### config.mk
export PLATFORM = ihp-sg13g2
export DESIGN_NAME = circuit_sweep
export DESIGN_NICKNAME = d
export VERILOG_FILES = /design/src/rtl/circuit_sweep.sv
export SDC_FILE = /design/constraint.sdc
export NUM_CORES = 1
export LEC_CHECK = 0
export BUFFER_PORTS_ARGS = -buffer_cell sg13g2_buf_2
export CAP_MARGIN = 10
export CORE_MARGIN = 25
export CORE_UTILIZATION = 40
export CTS_CLUSTER_SIZE = 6
export DETAILED_ROUTE_END_ITERATION = 10
export HOLD_SLACK_MARGIN = 0.05
export PLACE_DENSITY = 0.57
export SETUP_SLACK_MARGIN = 0.1
export SLEW_MARGIN = 25
export SYNTH_ARGS = -nofsm -noshare
export SYNTH_HDL_FRONTEND = slang
export SYNTH_SLANG_ARGS = --single-unit
### constraint.sdc
create_clock -name clk -period 3.5 [get_ports clk]
set_clock_uncertainty 0.2 [all_clocks]
set_input_delay 0.7 -clock clk [delete_from_list [all_inputs] [get_ports clk]]
set_output_delay 0.7 -clock clk [all_outputs]
set_load 0.05 [all_outputs]
### src/rtl/circuit_sweep.sv
// Stimulus-and-capture stage for a 4-input combinational block.
// Sweeps {A,B,C,D} through all 16 vectors, samples F and compares it with a golden table.
module circuit_sweep #(
  parameter logic [7:0]  SETTLE   = 8'd1,
  parameter logic [15:0] EXPECTED = 16'h0000
) (
  input  logic        clk,
  input  logic        rst_n,
  input  logic        start,
  input  logic        F,
  output logic        A,
  output logic        B,
  output logic        C,
  output logic        D,
  output logic        busy,
  output logic        done,
  output logic        pass,
  output logic [15:0] truth_table,  // captured table; "table" is a reserved word
  output logic [4:0]  mismatch_cnt,
  output logic [3:0]  mismatch_idx
);

  typedef enum logic [1:0] {S_IDLE, S_SETTLE, S_SAMPLE, S_DONE} state_t;

  state_t      state_q, state_d;
  logic [3:0]  idx_q, idx_d;
  logic [7:0]  wait_cnt_q, wait_cnt_d;
  logic [3:0]  abcd_q, abcd_d;
  logic        busy_q, busy_d;
  logic        done_q, done_d;
  logic        pass_q, pass_d;
  logic [15:0] tbl_q, tbl_d;
  logic [4:0]  mcnt_q, mcnt_d;
  logic [3:0]  midx_q, midx_d;
  logic        miss;

  assign miss = (F != EXPECTED[idx_q]);

  always_comb begin
    state_d    = state_q;
    idx_d      = idx_q;
    wait_cnt_d = wait_cnt_q;
    pass_d     = pass_q;
    tbl_d      = tbl_q;
    mcnt_d     = mcnt_q;
    midx_d     = midx_q;
    case (state_q)
      S_IDLE: begin
        if (start) begin
          idx_d      = 4'd0;
          wait_cnt_d = SETTLE;
          tbl_d      = 16'h0000;
          mcnt_d     = 5'd0;
          midx_d     = 4'd0;
          pass_d     = 1'b0;
          state_d    = (SETTLE != 8'd0) ? S_SETTLE : S_SAMPLE;
        end
      end
      S_SETTLE: begin
        wait_cnt_d = wait_cnt_q - 8'd1;
        if (wait_cnt_q <= 8'd1) state_d = S_SAMPLE;
      end
      S_SAMPLE: begin
        tbl_d[idx_q] = F;
        if (miss) begin
          mcnt_d = mcnt_q + 5'd1;
          if (mcnt_q == 5'd0) midx_d = idx_q;
        end
        if (idx_q == 4'd15) begin
          state_d = S_DONE;
          pass_d  = (mcnt_d == 5'd0);
        end else begin
          idx_d      = idx_q + 4'd1;
          wait_cnt_d = SETTLE;
          state_d    = (SETTLE != 8'd0) ? S_SETTLE : S_SAMPLE;
        end
      end
      S_DONE:  state_d = S_IDLE;
      default: state_d = S_IDLE;
    endcase
    // Outputs are decoded from the next state so they come straight from flops.
    busy_d = (state_d == S_SETTLE) || (state_d == S_SAMPLE);
    done_d = (state_d == S_DONE);
    abcd_d = busy_d ? idx_d : 4'd0;
  end

  always_ff @(posedge clk or negedge rst_n) begin
    if (!rst_n) begin
      state_q    <= S_IDLE;
      idx_q      <= 4'd0;
      wait_cnt_q <= 8'd0;
      abcd_q     <= 4'd0;
      busy_q     <= 1'b0;
      done_q     <= 1'b0;
      pass_q     <= 1'b0;
      tbl_q      <= 16'h0000;
      mcnt_q     <= 5'd0;
      midx_q     <= 4'd0;
    end else begin
      state_q    <= state_d;
      idx_q      <= idx_d;
      wait_cnt_q <= wait_cnt_d;
      abcd_q     <= abcd_d;
      busy_q     <= busy_d;
      done_q     <= done_d;
      pass_q     <= pass_d;
      tbl_q      <= tbl_d;
      mcnt_q     <= mcnt_d;
      midx_q     <= midx_d;
    end
  end

  assign {A, B, C, D}   = abcd_q;
  assign busy           = busy_q;
  assign done           = done_q;
  assign pass           = pass_q;
  assign truth_table    = tbl_q;
  assign mismatch_cnt   = mcnt_q;
  assign mismatch_idx   = midx_q;

endmodule

### ihp-sg13g2_excerpts/config.mk
# From ihp-sg13g2/config.mk (excerpt)
# A value set with ?= is a default, which the design's own settings replace.
export DONT_USE_CELLS += \
sg13g2_lgcp_1 \
sg13g2_sighold \
sg13g2_slgcp_1 \
sg13g2_dfrbp_2
export IO_PLACER_V ?= Metal2
export IO_PLACER_H ?= Metal3
export CORE_MARGIN ?= 17.5
export PLACE_DENSITY ?= 0.65
export MIN_ROUTING_LAYER    ?= Metal2
export MAX_ROUTING_LAYER    ?= Metal5
### ihp-sg13g2_excerpts/tech.lef
# From ihp-sg13g2/lef/sg13g2_tech.lef (excerpt)
LAYER Metal2
  TYPE ROUTING ;
  DIRECTION VERTICAL ;
  PITCH 0.48 ;
  WIDTH 0.20 ;
END Metal2
LAYER Metal3
  TYPE ROUTING ;
  DIRECTION HORIZONTAL ;
  PITCH 0.42 ;
  WIDTH 0.20 ;
END Metal3
LAYER Metal4
  TYPE ROUTING ;
  DIRECTION VERTICAL ;
  PITCH 0.48 ;
  WIDTH 0.20 ;
END Metal4
LAYER Metal5
  TYPE ROUTING ;
  DIRECTION HORIZONTAL ;
  PITCH 0.42 ;
  WIDTH 0.20 ;
END Metal5
# From ihp-sg13g2/lef/sg13g2_stdcell.lef (excerpt)
SITE CoreSite
  CLASS CORE ;
  SIZE 0.48 BY 3.78 ;
END CoreSite
### ihp-sg13g2_excerpts/setRC.tcl
# From ihp-sg13g2/setRC.tcl (excerpt)
# Resistance in kohm and capacitance in pF, per um of wire. Final timing uses extracted values instead.
set_layer_rc -layer Metal2 -resistance 2.53519E-03 -capacitance 1.69121E-04
set_layer_rc -layer Metal3 -resistance 1.54329E-03 -capacitance 1.82832E-04
set_layer_rc -layer Metal4 -resistance 6.31424E-04 -capacitance 1.66454E-04
set_layer_rc -layer Metal5 -resistance 6.84051E-04 -capacitance 8.57431E-05
set_wire_rc -signal -resistance 2.07259E-03 -capacitance 1.73072E-04
set_wire_rc -clock -resistance 2.48603E-03 -capacitance 1.44812E-04
### ihp-sg13g2_excerpts/cells.lib
/* Excerpt of the cell library that the flow read, with its values unchanged. It holds, for a
   selection of cell families, the type with the most instances after synthesis of run 1. It also
   covers part of the worst setup path after layout of run 1. Delay tables are given for some arcs
   of that path, cut to the rows and columns near its slews and loads. Where several tables fit an
   arc's edges, the slowest sets its delay; tables that set no delay on this path are left out.
   Everything else is left out. */
/* ihp-sg13g2/lib/sg13g2_stdcell_typ_1p20V_25C.lib */
library (sg13g2_stdcell_typ_1p20V_25C) {
  delay_model : table_lookup;
  capacitive_load_unit (1,pf);
  leakage_power_unit : "1pW";
  time_unit : "1ns";
  voltage_unit : "1V";
  nom_temperature : 25;
  nom_voltage : 1.2;
  operating_conditions (sg13g2_stdcell_typ_1p20V_25C) {
    process : 1;
    temperature : 25;
    voltage : 1.2;
  }
  lu_table_template (TIMING_DELAY_7x7ds1) {
    variable_1 : input_net_transition;
    variable_2 : total_output_net_capacitance;
  }
  cell (sg13g2_a21oi_1) {
    area : 9.072;
    cell_leakage_power : 114.477;
    pin (Y) {
      direction : "output";
      function : "!((A1*A2)+B1)";
      max_capacitance : 0.3;
    }
    pin (A1) {
      direction : "input";
      capacitance : 0.00301392;
      rise_capacitance : 0.00298592;
      fall_capacitance : 0.00304192;
    }
    pin (A2) {
      direction : "input";
      capacitance : 0.00304949;
      rise_capacitance : 0.00309582;
      fall_capacitance : 0.00300316;
    }
    pin (B1) {
      direction : "input";
      capacitance : 0.00287829;
      rise_capacitance : 0.0029488;
      fall_capacitance : 0.00280779;
    }
  }
  cell (sg13g2_buf_1) {
    area : 7.2576;
    pin (X) {
      direction : "output";
      function : "A";
      max_capacitance : 0.3;
      timing () {
        related_pin : "A";
        timing_sense : positive_unate;
        timing_type : combinational;
        cell_rise (TIMING_DELAY_7x7ds1) {
          index_1 ("0.0966, 0.174, 0.3294, 0.6408");
          index_2 ("0.001, 0.0234, 0.039, 0.0648");
          values ( \
            "0.0829743, 0.149228, 0.192875, 0.26469", \
            "0.103788, 0.170779, 0.214343, 0.286279", \
            "0.132908, 0.202704, 0.246186, 0.317797", \
            "0.172056, 0.249008, 0.292117, 0.363637" \
          );
        }
      }
    }
    pin (A) {
      direction : "input";
      capacitance : 0.00226339;
      rise_capacitance : 0.00229273;
      fall_capacitance : 0.00223405;
    }
  }
  cell (sg13g2_buf_2) {
    area : 9.072;
    pin (X) {
      direction : "output";
      function : "A";
      max_capacitance : 0.6;
      timing () {
        related_pin : "A";
        timing_sense : positive_unate;
        timing_type : combinational;
        cell_fall (TIMING_DELAY_7x7ds1) {
          index_1 ("0.0186, 0.0966, 0.174");
          index_2 ("0.001, 0.0468");
          values ( \
            "0.0610477, 0.122568", \
            "0.0973287, 0.160149", \
            "0.121182, 0.185907" \
          );
        }
      }
    }
    pin (A) {
      direction : "input";
      capacitance : 0.00261926;
      rise_capacitance : 0.002663;
      fall_capacitance : 0.00257552;
    }
  }
  cell (sg13g2_dfrbpq_1) {
    area : 48.9888;
    cell_leakage_power : 510.516;
    pin (Q) {
      direction : "output";
      function : "IQ";
      max_capacitance : 0.3;
    }
    pin (CLK) {
      direction : "input";
      capacitance : 0.00276968;
      rise_capacitance : 0.00296935;
      fall_capacitance : 0.00253673;
    }
    pin (D) {
      direction : "input";
      capacitance : 0.00141962;
      rise_capacitance : 0.00140953;
      fall_capacitance : 0.00142972;
    }
    pin (RESET_B) {
      direction : "input";
      capacitance : 0.00508666;
      rise_capacitance : 0.00509659;
      fall_capacitance : 0.00507838;
    }
    ff (IQ,IQN) {
      clear : "RESET_B'";
      clocked_on : "CLK";
      next_state : "D";
    }
  }
  cell (sg13g2_o21ai_1) {
    area : 9.072;
    cell_leakage_power : 126.64;
    pin (Y) {
      direction : "output";
      function : "!((A1+A2)*B1)";
      max_capacitance : 0.3;
      timing () {
        related_pin : "A1";
        timing_sense : negative_unate;
        timing_type : combinational;
        cell_rise (TIMING_DELAY_7x7ds1) {
          index_1 ("0.0186, 0.0966");
          index_2 ("0.0234, 0.039, 0.0648");
          values ( \
            "0.223627, 0.330984, 0.508018", \
            "0.256032, 0.363672, 0.540956" \
          );
        }
        cell_fall (TIMING_DELAY_7x7ds1) {
          index_1 ("0.0966, 0.174");
          index_2 ("0.001, 0.0234");
          values ( \
            "0.0732122, 0.176555", \
            "0.089886, 0.206298" \
          );
        }
      }
      timing () {
        related_pin : "B1";
        timing_sense : negative_unate;
        timing_type : combinational;
        when : "(!A1 * A2)";
        cell_rise (TIMING_DELAY_7x7ds1) {
          index_1 ("0.0186, 0.0966");
          index_2 ("0.001, 0.0234, 0.039");
          values ( \
            "0.0262113, 0.103863, 0.156151", \
            "0.049992, 0.147256, 0.200681" \
          );
        }
      }
    }
    pin (A1) {
      direction : "input";
      capacitance : 0.00337155;
      rise_capacitance : 0.00346418;
      fall_capacitance : 0.00327892;
    }
    pin (A2) {
      direction : "input";
      capacitance : 0.0033406;
      rise_capacitance : 0.00352754;
      fall_capacitance : 0.00315366;
    }
    pin (B1) {
      direction : "input";
      capacitance : 0.00320963;
      rise_capacitance : 0.00329962;
      fall_capacitance : 0.00311964;
    }
  }
}
## Word level (Yosys, flattened, before mapping)

Memory sizes are Yosys's and may differ from the RTL's.
Index checks and enable logic that the tools add are counted.

- Output and inout bits: 32
- Memories kept: 1
- Logic and storage cells: 69
- Bits in read-only memories: 16
- Bits in registers: 46

- $lt $le $gt $ge: 3
- Muxes and demuxes: 28
- Reduce and logical (&&, ||, !) cells: 11
- Equal/unequal tests: 13
- $add $sub $neg: 3

Memories:

| memory | words | width | read ports | clocked after Yosys merged registers in | write ports | RTL line | RTL |
|---|---|---|---|---|---|---|---|
| (no name shown) | 16 | 1 | 1 | 0 | 0 | 37 | `assign miss = (F != EXPECTED[idx_q]);` |

Operators with widths:

| operator | count |
|---|---|
| case mux 16 bit (2 select lines) | 1 |
| 2-to-1 mux 4 bit | 6 |
| case mux 8 bit (3 select lines) | 1 |
| bitwise mux 16 bit | 1 |
| 2-to-1 mux 16 bit | 1 |
| 2-to-1 mux 8 bit | 2 |
| case mux 4 bit (2 select lines) | 2 |
| 2-to-1 mux 5 bit | 3 |
| zero test 5 bit | 2 |
| != test 2 bit, second input constant | 5 |
| case mux 5 bit (2 select lines) | 1 |
| == test 2 bit, second input constant | 4 |
| less-or-equal comparator 8 x 1 -> 1 bit, second input constant | 1 |
| case mux 2 bit (4 select lines) | 1 |
| subtractor 8 x 1 -> 8 bit, second input constant | 1 |
| 2-to-1 mux 2 bit | 3 |
| AND reduction 3 bit | 2 |
| adder 5 x 1 -> 5 bit, second input constant | 1 |
| less-than comparator 4 x 5 -> 1 bit, second input constant | 1 |
| adder 4 x 1 -> 4 bit, second input constant | 1 |
| demux 1 bit (select 4 bit) | 1 |
| == test 2 x 1 -> 1 bit, second input constant | 2 |
| == test 4 bit, second input constant | 1 |
| greater-or-equal comparator 4 x 1 -> 1 bit, second input constant | 1 |
| other kinds (10) | 13 |

## Longest topological paths before layout

Gate-level depths: netlist of run 1.

- Depth in word-level cells: 8
- Gate-level depth with buffers: 6
- Depth with buffers taken out: 4

## Least setup slack after synthesis of run 1

OpenSTA, ideal clock, no wires.

- Path type: input to register
- From: input port F
- To: register mcnt_q[4], in the netlist mismatch_cnt[4]
- Cell stages on the path: 5
- Arrival: 1.201 ns
- Setup time: 0.132 ns
- Path buffers: 1
- Setup slack: 1.967 ns
- Cells stage by stage: buf_1 -> nand4_1 -> nor2_1 -> nand2_1 -> o21ai_1

- Cells in the longest elaborated chain, start to end: 4

Ends and longest elaborated chain:

| what | RTL line | RTL |
|---|---|---|
| from (decl) | 10 | `input logic F,` |
| != test 1 bit | 37 |  |
| 2-to-1 mux 5 bit | 65 | `if (miss) begin` |
| 2-to-1 mux 5 bit | 47 | `case (state_q)` |
| case mux 5 bit (2 select lines) | 47 |  |
| to (signal assigned) | 108 | `mcnt_q <= mcnt_d;` |
| to (decl) | 33 | `logic [4:0] mcnt_q, mcnt_d;` |

Every way passes these cells. The select of a mux whose other input is x is not followed.
A chain may end at the register's enable or synchronous reset.

## Worst setup path in the final report of run 1

- From: input port start
- To: register tbl_q[9], in the netlist truth_table[9]

- Cells in the longest elaborated chain, start to end: 2

Ends and longest elaborated chain:

| what | RTL line | RTL |
|---|---|---|
| from (decl) | 9 | `input logic start,` |
| != test 2 bit (no line) | - |  |
| AND reduction 2 bit (no line) | - |  |
| to (signal assigned) | 107 | `tbl_q <= tbl_d;` |
| to (decl) | 32 | `logic [15:0] tbl_q, tbl_d;` |

Every way passes these cells.

## Cells and area after synthesis of run 1, for the excerpt's cell types

Instances and area:

| cell | count | area of all instances (um2) |
|---|---|---|
| o21ai_1 | 58 | 526.2 |
| dfrbpq_1 | 46 | 2253.5 |
| a21oi_1 | 32 | 290.3 |
| buf_1 | 8 | 58.1 |
| buf_2 | 6 | 54.4 |
| types not in the excerpt (19) | 101 | 906.9 |
| total | 251 | 4089.4 |

## Worst setup path after layout of run 1, arc by arc

Extracted parasitics: loads include the wires, and delays are computed at the effective capacitance, not at the whole load.

- Path type: input to register
- Arrival at the input port: 0.7000 ns

Arc by arc:

| cell | arc | transitions | wire delay to the input (ns) | slew at the input (ns) | output load (pF) | cell delay (ns) |
|---|---|---|---|---|---|---|
| buf_2 | A -> X | fall -> fall | 0.0001 | 0.0003 | 0.0166 | 0.0733 |
| o21ai_1 | A1 -> Y | fall -> rise | 0.0001 | 0.0368 | 0.0264 | 0.2518 |
| buf_1 | A -> X | rise -> rise | 0.0004 | 0.2852 | 0.0215 | 0.1877 |
| buf_1 | A -> X | rise -> rise | 0.0003 | 0.0980 | 0.0312 | 0.1710 |
| buf_1 | A -> X | rise -> rise | 0.0005 | 0.1331 | 0.0382 | 0.2003 |
| o21ai_1 | A1 -> Y | rise -> fall | 0.0003 | 0.1614 | 0.0043 | 0.1042 |
| o21ai_1 | B1 -> Y | fall -> rise | 0.0000 | 0.0598 | 0.0041 | 0.0509 |

- Arrival: 1.7410 ns
- Data required time: 3.3964 ns
- Setup slack: 1.6554 ns

==> results of run 1 <==
## worst register-to-register path, stage delays in order (launching register included)
cell	delay, ns
dfrbpq_1	0.22
buf_1	0.17
nor2b_1	0.26
buf_1	0.21
and2_1	0.17
nand2_1	0.17
o21ai_1	0.14
## cell families after synthesis
family	after synthesis	synth area share
buffers and inverters	24	0.0475
DFF	46	0.551
xor gates and xnor gates	1	0.00355
and+or+nand+nor	78	0.163
AOI/OAI and AO/OA	102	0.235
## worst max-delay path by stage
stage | from | end | slack, ns
6_report | start | truth_table[9] | 1.66
5_1_grt | start | truth_table[9] | 1.54
4_1_cts | start | truth_table[9] | 1.67
3_5_place_dp | start | truth_table[9] | 1.43
3_3_place_gp | start | truth_table[2] | 1.47
2_1_floorplan | F | mismatch_cnt[4] | 1.97
## per-stage QoR
step	utilization	instances	setup slack [ns]	total power [mW]
after global placement	0.450	295	1.47	0.710
after detailed placement	0.450	295	1.43	0.710
final	0.464	306	1.66	0.913
after floorplan	-	251	1.97	0.700
after global routing	0.464	306	1.54	0.944
after CTS	0.464	306	1.67	0.923
## state kept, by name, summed over array words and instances, names as in the netlist
| register | cells |
|---|---|
| wait_cnt_q | 8 |
| idx_q | 4 |
| mismatch_idx | 4 |
| abcd_q | 4 |
| busy | 1 |
| pass | 1 |
| mismatch_cnt | 5 |
| done | 1 |
| state_q | 2 |
| truth_table | 16 |
## final cells by class
cell class,count,area share
Timing Repair Buffer,60,0.109
Multi-Input combinational cell,181,0.359
Sequential cell,46,0.492
Clock inverter,2,0.00238
Inverter,8,0.00951
Clock buffer,9,0.0285
## report_power, final
part           total, mW  switching [mW]  internal (mW)
clock              0.213           0.116         0.0962
sequential         0.689               0          0.689
combinational     0.0116         0.00893        0.00266
## synth_stat cells (all sizes together)
cell,count
inv,8
xnor2,1
nor2,13
a22oi,7
dfrbpq,46
nor4,4
and2,6
and4,2
a21oi,34
nand2,23
o21ai,58
a21o,3
nand4,2
nand2b,6
buf,16
nand3,9
nor2b,6
or2,3
nor3,4
## metal layers
layer | up-vias | wire (um) | track usage
Metal1 | 1030 | - | -
Metal2 | 903 | 4220 | 0.125
Metal3 | 30 | 3580 | 0.0820
Metal4 | 0 | 110 | 0
Metal5 | - | 0 | 0
## cells in the final DEF, fill, tap and decap left out
cell type and count:
inv_1 10, nand2b_1 6, nor4_1 4, xnor2_1 1, buf_2 35, nor2b_1 5
or2_1 3, nand4_1 2, and2_1 6, nand2_1 23, a21oi_2 2, a21o_1 3
dfrbpq_1 46, a21oi_1 32, nor2_1 13, nand3_1 9, buf_4 9, nor2b_2 1
o21ai_1 58, and4_1 2, nor3_1 4, buf_1 25, a22oi_1 7
==> flow_metrics.env, run 1 <==
export IMPL_yosysTopAreaCell="dfrbpq_1"
export IMPL_reg2reg_depth=6
export IMPL_slew_headroom=0.862
export IMPL_worstSetupPathType="input port to register"
export IMPL_clock_latency_ns=0.23
export IMPL_clkTransAtPathRegs_ns=0.04
export IMPL_postRouteAntennaNets=0
export IMPL_cts_buffers_inserted=9
export IMPL_cts_tree="done"
export IMPL_clockBufferDepth=2
export IMPL_cp_max_fo=8
export IMPL_crit_chain="buf_2 > o21ai_1 > buf_1 > buf_1 > buf_1 > o21ai_1 > o21ai_1"
export IMPL_ys_ff_latch=46
export IMPL_nets=310
export IMPL_holdWs_ns=0.0964
export IMPL_grt_max_degree=9
export IMPL_crit_arrival_ns=1.74
export IMPL_syn_to_final_growth_pct=12.0
export IMPL_yosysTopAreaCellShare=0.551
export IMPL_start_util=0.415
export IMPL_synth_area_leaders="dfrbpq_1, o21ai_1, a21oi_1, nand2_1, nor2_1"
export IMPL_port_buffers=35
export IMPL_antenna_found_initial=0
export IMPL_slowest_stage="o21ai_1"
export IMPL_hp_class="register to register"
export IMPL_syn_area_per_cell_um2=16.3
export IMPL_cp_end_kind="register"
export IMPL_root_buffer="buf_4"
export IMPL_gp_congestion=0.469
export IMPL_cts_setup_buffers=0
export IMPL_worst_pin_slew_ns=0.345
export IMPL_placedInstanceArea_mm2=0.00444
export IMPL_wire_per_inst_um=25.9
export IMPL_htreeDepth=3
export IMPL_setup_viol=0
export IMPL_peakVddDrop_uv=1330
export IMPL_critPathBufInv=4
export IMPL_die_h_um=151
export IMPL_fin_crit_sh=0.527
export IMPL_synthCells=251
export IMPL_grt_pass1_wl_um=12600
export IMPL_io_pins=36
export IMPL_n_tap_cell=0
export IMPL_cts_resized=0
export IMPL_n_antenna_cell=0
export IMPL_drt_initial_drc_count=128
export IMPL_slowest_delay_ns=0.25
export IMPL_core_mm2=0.00986
export IMPL_die_w_um=151
export IMPL_cts_sinks=46
export IMPL_grt_pass1_vias=2014
export IMPL_die_area_mm2=0.0228
export IMPL_final_area_mm2=0.00458
export IMPL_fin_tns_setup_ns=0
export IMPL_hold_end="truth_table[2]"
export IMPL_grt_usage=0.0505
export IMPL_multi_input_area_mm2=0.00164
export IMPL_max_freq_ghz=0.542
export IMPL_fillCellCount=628
export IMPL_vias_per_cell=6.42
export IMPL_cp_required_ns=3.40
export IMPL_p_per_area_mw_per_mm2=199
export IMPL_via_count=1963
export IMPL_drive_above_1_share=0.154
export IMPL_syn_nets=255
export IMPL_drv_slew=0
export IMPL_reg2reg_from="state_q[1]"
export IMPL_r2r_end="truth_table[9]"
export IMPL_grt_setup_unrepaired="false"
export IMPL_worstHoldStart="truth_table[2]"
export IMPL_hold_depth=2
export IMPL_status="completed"
export IMPL_hold_buffers=0
export IMPL_grt_overflow_total=0
export IMPL_seq_area_mm2=0.00225
export IMPL_r2r_slack_ns=1.82
export IMPL_worstSetupStartpointType="input port"
export IMPL_fp_row_count=26
export IMPL_ys_types=24
export IMPL_p_leak_nw=343
export IMPL_first_pass_iters=4
export IMPL_drc=0
export IMPL_max_cap_viol_count=0
export IMPL_crit_family="buffers and inverters"
export IMPL_yosysSeqAreaShare=0.551
export IMPL_yosysWarningCount=1
export IMPL_hpwl_um=5880
export IMPL_report_final_hold_viol_count=0
export IMPL_min_period_ns=1.84
export IMPL_path_depth=7
export IMPL_fanout_violations=0
export IMPL_netlist_area_mm2=0.00409
export IMPL_wirelength_um=7920
Note: power is estimated with default switching activity, not from simulation.
==> run 2: changes to the inputs <==
==> constraint.sdc (replaced) <==
create_clock -name clk -period 1.9 [get_ports clk]
set_clock_uncertainty 0.2 [all_clocks]
set_input_delay 0.38 -clock clk [delete_from_list [all_inputs] [get_ports clk]]
set_output_delay 0.38 -clock clk [all_outputs]
set_load 0.05 [all_outputs]
==> flow_metrics.env, run 2 (synthesis results as in run 1) <==
export IMPL_worstSetupStartpointType="register"
export IMPL_die_area_mm2=0.0228
export IMPL_setup_viol=0
export IMPL_worstSetupPathType="register to register"
export IMPL_fin_crit_sh=0.722
export IMPL_placedInstanceArea_mm2=0.00448
export IMPL_clock_latency_ns=0.23
export IMPL_n_antenna_cell=0
export IMPL_root_buffer="buf_4"
export IMPL_fanout_violations=0
export IMPL_cts_resized=0
export IMPL_cts_sinks=46
export IMPL_cts_tree="done"
export IMPL_drive_above_1_share=0.154
export IMPL_start_util=0.415
export IMPL_die_w_um=151
export IMPL_seq_area_mm2=0.00225
export IMPL_utilization=0.469
export IMPL_wl_metal2_um=4260
export IMPL_io_pins=36
export IMPL_p_per_area_mw_per_mm2=363
export IMPL_reg2reg_depth=4
export IMPL_report_final_hold_viol_count=0
export IMPL_n_tap_cell=0
export IMPL_multi_input_area_mm2=0.00164
export IMPL_htreeDepth=3
export IMPL_fp_row_count=26
export IMPL_first_pass_iters=4
export IMPL_antenna_found_initial=0
export IMPL_cp_end_kind="register"
export IMPL_status="completed"
export IMPL_p_leak_nw=342
export IMPL_worst_pin_slew_ns=0.356
export IMPL_reg2reg_from="idx_q[0]"
export IMPL_fin_tns_setup_ns=0
export IMPL_clockBufferDepth=2
export IMPL_wire_per_inst_um=25.5
export IMPL_grt_pass1_wl_um=12600
export IMPL_worstHoldStart="truth_table[2]"
export IMPL_hold_depth=2
export IMPL_cp_max_fo=7
export IMPL_r2r_end="truth_table[9]"
export IMPL_grt_max_degree=9
export IMPL_peakVddDrop_uv=2420
export IMPL_grt_setup_unrepaired="false"
export IMPL_via_count=1986
export IMPL_port_buffers=35
export IMPL_wl_metal3_um=3590
export IMPL_max_cap_viol_count=0
export IMPL_syn_to_final_growth_pct=13.1
export IMPL_hold_buffers=0
export IMPL_max_freq_ghz=0.729
export IMPL_dr_wl_metal4_um=114
export IMPL_hpwl_um=6060
export IMPL_postRouteAntennaNets=0
export IMPL_wirelength_um=7970
export IMPL_nets=316
export IMPL_hold_end="truth_table[2]"
export IMPL_crit_arrival_ns=1.27
export IMPL_clkTransAtPathRegs_ns=0.04
export IMPL_drc=0
export IMPL_largest_reg_flops=16
export IMPL_drt_initial_drc_count=163
export IMPL_r2r_slack_ns=0.53
export IMPL_grt_pass1_vias=2074
export IMPL_grt_overflow_total=0
export IMPL_grt_usage=0.0501
export IMPL_hp_class="register to register"
export IMPL_drv_slew=0
export IMPL_cts_setup_buffers=0
export IMPL_die_h_um=151
export IMPL_core_mm2=0.00986
export IMPL_slew_headroom=0.858
export IMPL_cts_buffers_inserted=9
export IMPL_vias_per_cell=6.37
export IMPL_min_period_ns=1.37
export IMPL_final_common_cell="o21ai_1"
export IMPL_cp_required_ns=1.79
export IMPL_gp_congestion=0.471
export IMPL_mostFrequentLayoutCells="o21ai_1, dfrbpq_1, buf_2"
export IMPL_worst_slack_ns=0.529
export IMPL_fillCellCount=622
export IMPL_post_place_ws_ns=0.513
export IMPL_final_area_mm2=0.00462
[run 2: metrics by stage]
| step | std cells | power [mW] | hold slack, ns |
|---|---|---|---|
| 2_1_floorplan | 251 | 1.29 | 0.0714 |
| 3_3_place_gp | 301 | 1.31 | 0.0838 |
| 3_5_place_dp | 301 | 1.31 | 0.0890 |
| 4_1_cts | 312 | 1.69 | 0.103 |
| 5_1_grt | 312 | 1.73 | 0.113 |
| 6_report | 312 | 1.68 | 0.0965 |
[run 2: critical path, stage by stage (launching register included)]
cell      delay (ns)
dfrbpq_1        0.25
buf_1           0.15
nor2b_1         0.27
nand2_1         0.22
o21ai_1         0.14
[run 2: final cells by class]
type / instances / share of cell area
Sequential cell: 46 / 0.487
Timing Repair Buffer: 66 / 0.118
Inverter: 8 / 0.00942
Clock inverter: 2 / 0.00235
Clock buffer: 9 / 0.0282
Multi-Input combinational cell: 181 / 0.355
[run 2: how the worst max path moves through the flow]
stage | from | end | cells past startpoint
6_report | idx_q[0] | truth_table[9] | 4
5_1_grt | state_q[1] | truth_table[12] | 4
4_1_cts | idx_q[0] | truth_table[9] | 4
3_5_place_dp | F | truth_table[12] | 5
3_3_place_gp | F | truth_table[8] | 5
2_1_floorplan | F | mismatch_cnt[4] | 5
[run 2: routing by layer]
layer / up-vias / track usage / share of wire
Metal3: 26 / 0.0803 / 0.45
Metal4: 0 / 0 / 0.014
Metal2: 914 / 0.125 / 0.53
Metal1: 1046 / - / -
Metal5: - / 0 / 0
[run 2: power breakdown]
| part | switching [mW] | internal, mW | total, mW |
|---|---|---|---|
| Clock | 0.206 | 0.177 | 0.383 |
| Sequential | 0 | 1.27 | 1.27 |
| Combinational | 0.0176 | 0.00716 | 0.0248 |
==> run 3: changes to the inputs <==
==> constraint.sdc (replaced) <==
create_clock -name clk -period 1.35 [get_ports clk]
set_clock_uncertainty 0.2 [all_clocks]
set_input_delay 0.27 -clock clk [delete_from_list [all_inputs] [get_ports clk]]
set_output_delay 0.27 -clock clk [all_outputs]
set_load 0.05 [all_outputs]
==> flow_metrics.env, run 3 (synthesis results as in run 1) <==
export IMPL_gp_congestion=0.470
export IMPL_slew_headroom=0.906
export IMPL_cts_tree="done"
export IMPL_die_area_mm2=0.0228
export IMPL_multi_input_area_mm2=0.00167
export IMPL_metal4_usage=0
export IMPL_fillCellCount=600
export IMPL_via_count=2031
export IMPL_seq_area_mm2=0.00226
export IMPL_mostFrequentLayoutCells="o21ai_1, dfrbpq_1, buf_2"
export IMPL_cp_required_ns=1.24
export IMPL_hp_class="input port to asynchronous set/reset pin"
export IMPL_dp_cells=314
export IMPL_cts_sinks=46
export IMPL_nets=332
export IMPL_use_metal3=0.0849
export IMPL_wire_per_inst_um=25.1
export IMPL_fin_tns_setup_ns=0
export IMPL_final_area_mm2=0.00484
export IMPL_io_pins=36
export IMPL_n_antenna_cell=0
export IMPL_cts_buffers_inserted=9
export IMPL_antenna_found_initial=0
export IMPL_root_buffer="buf_4"
export IMPL_peakVddDrop_uv=4130
export IMPL_postRouteAntennaNets=0
export IMPL_final_common_cell="o21ai_1"
export IMPL_max_freq_ghz=0.847
export IMPL_n_tap_cell=0
export IMPL_die_w_um=151
export IMPL_grt_pass1_wl_um=13200
export IMPL_cp_max_fo=8
export IMPL_power_mw=2.37
export IMPL_busiest_layer="Metal2"
export IMPL_p_leak_nw=335
export IMPL_clkTransAtPathRegs_ns=0.05
export IMPL_drc=0
export IMPL_grt_overflow_total=0
export IMPL_placedInstanceArea_mm2=0.00463
export IMPL_first_pass_iters=4
export IMPL_p_per_area_mw_per_mm2=488
export IMPL_worstSetupStartpointType="register"
export IMPL_vias_per_cell=6.19
export IMPL_status="completed"
export IMPL_drive_above_1_share=0.210
export IMPL_grt_pass1_vias=2172
export IMPL_hpwl_um=6390
export IMPL_start_util=0.415
export IMPL_setup_viol=0
export IMPL_syn_to_final_growth_pct=18.5
export IMPL_port_buffers=35
export IMPL_fin_crit_sh=0.875
export IMPL_clock_latency_ns=0.23
export IMPL_use_metal2=0.130
export IMPL_grt_max_degree=9
export IMPL_die_h_um=151
export IMPL_report_final_hold_viol_count=0
export IMPL_fanout_violations=0
export IMPL_worstSetupPathType="register to register"
export IMPL_drt_initial_drc_count=104
export IMPL_drv_slew=0
export IMPL_grt_usage=0.0523
export IMPL_htreeDepth=3
export IMPL_clockBufferDepth=2
export IMPL_holdWs_ns=0.0973
export IMPL_largest_reg_flops=16
export IMPL_final_cells=328
export IMPL_cp_end_kind="register"
export IMPL_max_cap_viol_count=0
export IMPL_core_mm2=0.00986
export IMPL_grt_setup_unrepaired="true"
export IMPL_min_period_ns=1.18
export IMPL_wirelength_um=8220
export IMPL_worst_pin_slew_ns=0.236
export IMPL_crit_arrival_ns=1.07
export IMPL_fp_row_count=26
run 3: changes by cell type in the layout (fill, tap and decap cells not counted), sizes merged:
cell,change
buf,+16
run 3: area by class of cell:
class / count / share of cell area
timing repair buffer: 82 / 0.150
multi-input combinational: 181 / 0.345
sequential: 46 / 0.466
clock buffer: 9 / 0.0270
inverter: 8 / 0.00899
clock inverter: 2 / 0.00225
run 3: path summary, 6_finish.rpt:
path | from | to | slack, ns | depth (start not counted)
setup / recovery | state_q[1] | truth_table[14] | 0.17 | 6
hold / removal | rst_n | wait_cnt_q[2] | 0.1 | 1
setup reg to reg | state_q[1] | truth_table[14] | 0.17 | 6
hold reg to reg | truth_table[2] | truth_table[2] | 0.1 | 2
max in group asynchronous | rst_n | wait_cnt_q[3] | 0.56 | 2
min in group clk | start | idx_q[3] | 0.10 | 3
run 3: critical path: stages, from the launching register on:
cell      delay (ns)
dfrbpq_1        0.18
buf_2           0.11
o21ai_1         0.16
buf_1           0.11
buf_2           0.12
o21ai_1         0.09
o21ai_1         0.06
run 3: repair_timing:
| item | 4_1_cts | 5_1_grt |
|---|---|---|
| setup buffers | 0 | 3 |
| endpoints found under the hold margin | 0 | 0 |
| endpoints found under the setup margin | 2 | 30 |
| pin swaps | 0 | 2 |
| hold buffers | 0 | 0 |
| resized for setup | 1 | 15 |
run 3: layer usage:
layer   routed length (um)  vias to the layer above
Metal5                  15                        -
Metal4                 231                        3
Metal3                3780                       41
Metal2                4190                      905
Metal1                   -                     1082
run 3: power by group:
group | switching, mW | total (mW) | internal (mW)
registers | 0 | 1.79 | 1.79
logic | 0.0253 | 0.0374 | 0.0121
clock network | 0.292 | 0.542 | 0.250
run 3: metrics by stage:
step / utilization / worst slack (ns)
2_1_floorplan: - / 0.175
3_3_place_gp: 0.470 / 0.0814
3_5_place_dp: 0.470 / 0.0875
4_1_cts: 0.485 / 0.0930
5_1_grt: 0.491 / 0.0883
6_report: 0.491 / 0.169
